### config.mk
export PLATFORM = ihp-sg13g2
export DESIGN_NAME = mcs4_cycle_ctrl
export DESIGN_NICKNAME = d
export VERILOG_FILES = /design/src/rtl/mcs4_cycle_ctrl.sv
export SDC_FILE = /design/constraint.sdc
export NUM_CORES = 1
export LEC_CHECK = 0
export ABC_AREA = 1
export BUFFER_PORTS_ARGS = -buffer_cell sg13g2_buf_2
export CAP_MARGIN = 20
export CORE_MARGIN = 22
export CORE_UTILIZATION = 35
export DETAILED_ROUTE_END_ITERATION = 7
export PLACE_DENSITY = 0.56
export SLEW_MARGIN = 25
export SYNTH_ARGS = -nofsm -noshare
export SYNTH_HDL_FRONTEND = slang
export SYNTH_SLANG_ARGS = --single-unit
### constraint.sdc
create_clock -name clk -period 4.3 [get_ports clk]
set_input_delay 1.075 -clock clk [delete_from_list [all_inputs] [get_ports clk]]
set_output_delay 1.075 -clock clk [all_outputs]
set_load 0.05 [all_outputs]
### src/rtl/mcs4_cycle_ctrl.sv
// mcs4_cycle_ctrl: master timing controller for an MCS-4 system.
// Generates the shared two-phase clock enables and tracks the 8-subcycle
// instruction cycle from the CPU's sync output. It also provides run, halt
// and single-step control at instruction boundaries, plus an instruction counter.
//
// state  | meaning
// -------+-----------------------------------------------------------
// HALTED | tick counter held at 0, no clock enables, cycle state frozen
// RUN    | free-running; a pending halt is taken at the next boundary
// STEP   | running one instruction; stops at the next boundary
module mcs4_cycle_ctrl #(
  parameter int DIV       = 4,
  parameter bit RESET_RUN = 1'b1,
  parameter int CNT_W     = 16
) (
  input  logic             clk,
  input  logic             rst,
  input  logic             run_req,
  input  logic             halt_req,
  input  logic             step_req,
  input  logic             sync,
  output logic             clken_1,
  output logic             clken_2,
  output logic [2:0]       subcycle,
  output logic             locked,
  output logic             halted,
  output logic             step_done,
  output logic             sync_err,
  output logic [CNT_W-1:0] instr_count
);

  localparam int CW = (DIV > 2) ? $clog2(DIV) : 1;
  localparam logic [CW-1:0] CNT_LAST = CW'(DIV - 1);
  localparam logic [CW-1:0] CNT_HALF = CW'(DIV / 2);

  typedef enum logic [1:0] {
    S_HALTED = 2'd0,
    S_RUN    = 2'd1,
    S_STEP   = 2'd2
  } state_t;

  state_t           state_q, state_d;
  logic [CW-1:0]    cnt_q, cnt_d;
  logic             clken_1_q, clken_1_d;
  logic             clken_2_q, clken_2_d;
  logic [2:0]       subcycle_q, subcycle_d;
  logic             locked_q, locked_d;
  logic             step_done_q, step_done_d;
  logic             sync_err_q, sync_err_d;
  logic [CNT_W-1:0] instr_count_q, instr_count_d;
  logic             pending_q, pending_d;

  logic running_q, running_d, pe, ib, halt_eff;

  // Next-state logic: run control FSM, tick counter, enables and subcycle tracking
  always_comb begin
    state_d       = state_q;
    cnt_d         = cnt_q;
    subcycle_d    = subcycle_q;
    locked_d      = locked_q;
    instr_count_d = instr_count_q;
    pending_d     = pending_q;
    step_done_d   = 1'b0;
    sync_err_d    = 1'b0;
    halt_eff      = 1'b0;

    running_q = (state_q != S_HALTED);
    pe        = running_q && (cnt_q == CNT_LAST);
    ib        = pe && sync;

    case (state_q)
      S_HALTED: begin
        pending_d = 1'b0;
        if (run_req)       state_d = S_RUN;
        else if (step_req) state_d = S_STEP;
      end
      S_RUN: begin
        // A simultaneous halt_req beats run_req; run_req alone cancels a pending halt.
        halt_eff  = halt_req || (pending_q && !run_req);
        pending_d = halt_eff;
        if (ib && halt_eff) begin
          state_d   = S_HALTED;
          pending_d = 1'b0;
        end
      end
      S_STEP: begin
        if (run_req) begin
          state_d = S_RUN;
        end else if (ib) begin
          state_d     = S_HALTED;
          step_done_d = 1'b1;
        end
      end
      default: state_d = S_HALTED;
    endcase

    running_d = (state_d != S_HALTED);

    // The counter leaves 0 only after the clken_1 for that slot has been issued,
    // so a fresh start (after reset or from HALTED) begins with a full period.
    if (!running_q)                      cnt_d = '0;
    else if (cnt_q == '0 && !clken_1_q)  cnt_d = '0;
    else if (cnt_q == CNT_LAST)          cnt_d = '0;
    else                                 cnt_d = cnt_q + CW'(1);

    clken_1_d = running_d && (cnt_d == '0);
    clken_2_d = running_d && (cnt_d == CNT_HALF);

    if (pe) begin
      if (sync) begin
        subcycle_d = 3'd0;
        if (!locked_q) begin
          locked_d = 1'b1;
        end else if (subcycle_q == 3'd7) begin
          instr_count_d = instr_count_q + CNT_W'(1);
        end else begin
          sync_err_d = 1'b1;
        end
      end else if (locked_q && subcycle_q == 3'd7) begin
        sync_err_d = 1'b1;
        locked_d   = 1'b0;
        subcycle_d = 3'd0;
      end else begin
        subcycle_d = subcycle_q + 3'd1;
      end
    end
  end

  // State register with synchronous reset
  always_ff @(posedge clk) begin
    if (rst) begin
      state_q       <= RESET_RUN ? S_RUN : S_HALTED;
      cnt_q         <= '0;
      clken_1_q     <= 1'b0;
      clken_2_q     <= 1'b0;
      subcycle_q    <= 3'd0;
      locked_q      <= 1'b0;
      step_done_q   <= 1'b0;
      sync_err_q    <= 1'b0;
      instr_count_q <= '0;
      pending_q     <= 1'b0;
    end else begin
      state_q       <= state_d;
      cnt_q         <= cnt_d;
      clken_1_q     <= clken_1_d;
      clken_2_q     <= clken_2_d;
      subcycle_q    <= subcycle_d;
      locked_q      <= locked_d;
      step_done_q   <= step_done_d;
      sync_err_q    <= sync_err_d;
      instr_count_q <= instr_count_d;
      pending_q     <= pending_d;
    end
  end

  assign clken_1     = clken_1_q;
  assign clken_2     = clken_2_q;
  assign subcycle    = subcycle_q;
  assign locked      = locked_q;
  assign halted      = (state_q == S_HALTED);
  assign step_done   = step_done_q;
  assign sync_err    = sync_err_q;
  assign instr_count = instr_count_q;

endmodule

==> flow_metrics.tcl <==
set metrics [dict create \
    crit_top_cell "nand3_1" \
    synth_area_leaders "dfrbpq_1, nor3_1, nor2_1" \
    start_util_pct 35.48 \
    syn_area_um2 2464 \
    leakagePower_nw 244.9 \
    routedWlPerCell_um 18.20 \
    cp_max_fo 4 \
    clk_latency_ps 220 \
    design_area_um2 3094 \
    wl_metal2_um 2365 \
    cp_num_buf_inv 2 \
    end_kind "flop" \
    post-cts-setup-buffers 0 \
    dr_wl_metal3_um 1707 \
    crit_slowest_cell "nand4_1" \
    synth_seq_cells 29 \
    drv_cap 0 \
    skew_ps 4.135 \
    cts_buffer_depth 2 \
    start_kind "input pin" \
    drc 0 \
    diodes 0 \
    syn_inst 154 \
    worstPathArrival_ps 2280 \
    cts.sinks 29 \
    setup_viol 0 \
    fin_cells 225 \
    grt_usage_pct 3.744 \
    die_y_um 127.9 \
    antenna_found_initial 0 \
    core_area_um2 6946 \
    hold_violations 0 \
    min_path_type "flop to flop" \
    setup-tns-final_ps 0 \
    numPortBuffers 30 \
    yosysWarnings 1 \
    cts_inserted_buffers 9 \
    maxSlewViolCount 0 \
    routed_wl_um 4094 \
    yosysTopAreaCell "dfrbpq_1" \
    gp_congestion 0.4869 \
    cpLargestDelayFamily "simple AND/OR/NAND/NOR gates" \
    grt_max_degree 9 \
    routed_via_density 4.756 \
    cp_cell_sequence "buf_2 > nand2_1 > inv_1 > nand3_1 > nor4_2 > nand4_1 > nor3_2 > nand3_1 > nand2b_2 > nor2b_2" \
    cts_hold_buf 0 \
    yosysTopAreaCellShare_pct 57.66 \
    ys_seq_area_share_pct 57.66 \
    drt_iter0_drc 37 \
    yosysMostFrequentCell "dfrbpq_1" \
    peakVddDrop_uv 808.3 \
    maxSlewHeadroom_pct 91.53 \
    holdWs_ps 303.3 \
    boundaryPins 31 \
    drtPass1Iterations 3 \
    dp_hpwl_um 3284 \
    place_inst 213 \
    die_w_um 127.9 \
    min_period_ps 2178 \
    postCtsResizedCells 0 \
    path_clk_slew_ps 40 \
    grt_pass1_wl_um 6292 \
    layout-drive-gt1-share_pct 22.67 \
    syn_area_per_cell_um2 16.00 \
    num_vias 1070 \
    ys.flop_type "dfrbpq_1" \
    slowest_delay_ps 230 \
    num_tap_cells 0 \
    synth_cell_types 25 \
    cp_data_required_time_ps 4400 \
    rows 22 \
    p_per_area_nw_per_um2 189.1 \
    fillCellCount 458 \
    htree_levels 3 \
    path_class "input pin to flop" \
    grt_pass1_vias 1090 \
    cts_tree "built" \
    die-area_um2 16360 \
    rsz0062_at_grt "false" \
    drv_fanout 0 \
    postRouteAntennaNets 0 \
    fin_nets 230 \
    synth.top_cells.by_count "dfrbpq_1, inv_1, nor2_1" \
    register_area_um2 1421 \
    wl_metal4_um 21 \
    period_share_pct 50.64 \
    dpl_cell_area_um2 2947 \
    worstMarginPinSlew_ps 212.3 \
    clockRootBuffer "buf_4" \
    pre_cts_ws_ps 1888 \
    multi_input_area_um2 890.9 \
    fmax_mhz 459.2 \
    fin_ws_ps 2122 \
    outcome "completed" \
    overflow 0 \
    syn2layout_area_growth_pct 25.55 \
]
-- through the flow --
step           power (W)  utilization (%)
3_3_place_gp   0.0004448            42.42
3_5_place_dp   0.0004451            42.42
6_report       0.0005849            44.54
5_1_grt        0.0006073            44.54
4_1_cts        0.0005910            44.54
2_1_floorplan  0.0004302                -
-- report_power, final --
group          internal, W  switching (W)
logic            0.0000160      0.0000345
clock network    0.0000784      0.0000657
registers         0.000384     0.00000566
-- layout make-up --
| cell class | instances | share of cell area [%] |
|---|---|---|
| clock buffers | 9 | 4.223 |
| clock inverters | 3 | 0.5279 |
| inverters | 24 | 4.223 |
| multi-input cells | 98 | 28.80 |
| flip-flops and latches | 29 | 45.92 |
| tie cells | 29 | 6.804 |
| repair buffers | 33 | 9.501 |
-- final timing paths --
kind	startpoint	endpoint	slack [ps]	depth (start not counted)
worst min-delay path	pending_q$_SDFFE_PP0P_	pending_q$_SDFFE_PP0P_	300	2
worst max-delay path	sync	instr_count[15]$_SDFFE_PP0P_	2120	10
worst max register to register	state_q[0]$_SDFF_PP1_	instr_count[15]$_SDFFE_PP0P_	2710	9
worst min register to register	pending_q$_SDFFE_PP0P_	pending_q$_SDFFE_PP0P_	300	2
-- metal layers --
layer | vias up | global-route usage (%) | share of wire [%]
Metal2 | 441 | 9.346 | 58
Metal5 | - | 0 | 0
Metal1 | 625 | - | -
Metal4 | 0 | 0 | 0.51
Metal3 | 4 | 6.042 | 42
-- placed cells by master (no fill, tap or decap), drive strengths merged --
cell type,Yosys,routed
nor3,20,20
nor2b,9,9
nand4,2,2
nand2,17,17
buf,2,42
a221oi,1,1
dfrbpq,29,29
nor2,27,27
and2,1,1
a21oi,3,3
nor4,2,2
nand2b,4,4
a22oi,1,1
nand3b,1,1
a21o,2,2
tiehi,1,29
o21ai,5,5
inv,24,27
nand3,3,3
-- kinds of logic after synthesis --
| logic type | share of synthesized area [%] |
|---|---|
| AOI/OAI and AO/OA | 5.006 |
| other | 0.2946 |
| DFF | 57.66 |
| and+or+nand+nor | 31.15 |
| buffers and inverters | 5.891 |
-- sequential cells by signal (all words and copies together) (netlist names) --
register and cells:
instr_count 16, clken_1 1, subcycle 3, step_done 1
locked 1, clken_2 1, sync_err 1, state_q 2
pending_q 1, cnt_q 2
-- worst register-to-register path, stage by stage (launching register included) --
cell and delay, ps:
dfrbpq_1 220, nor2_2 90, nor2_2 90, nand3_1 200, nor4_2 190, nand4_1 230
nor3_2 170, nand3_1 140, nand2b_2 50, nor2b_2 90
Power figures use the tool's default switching activity.
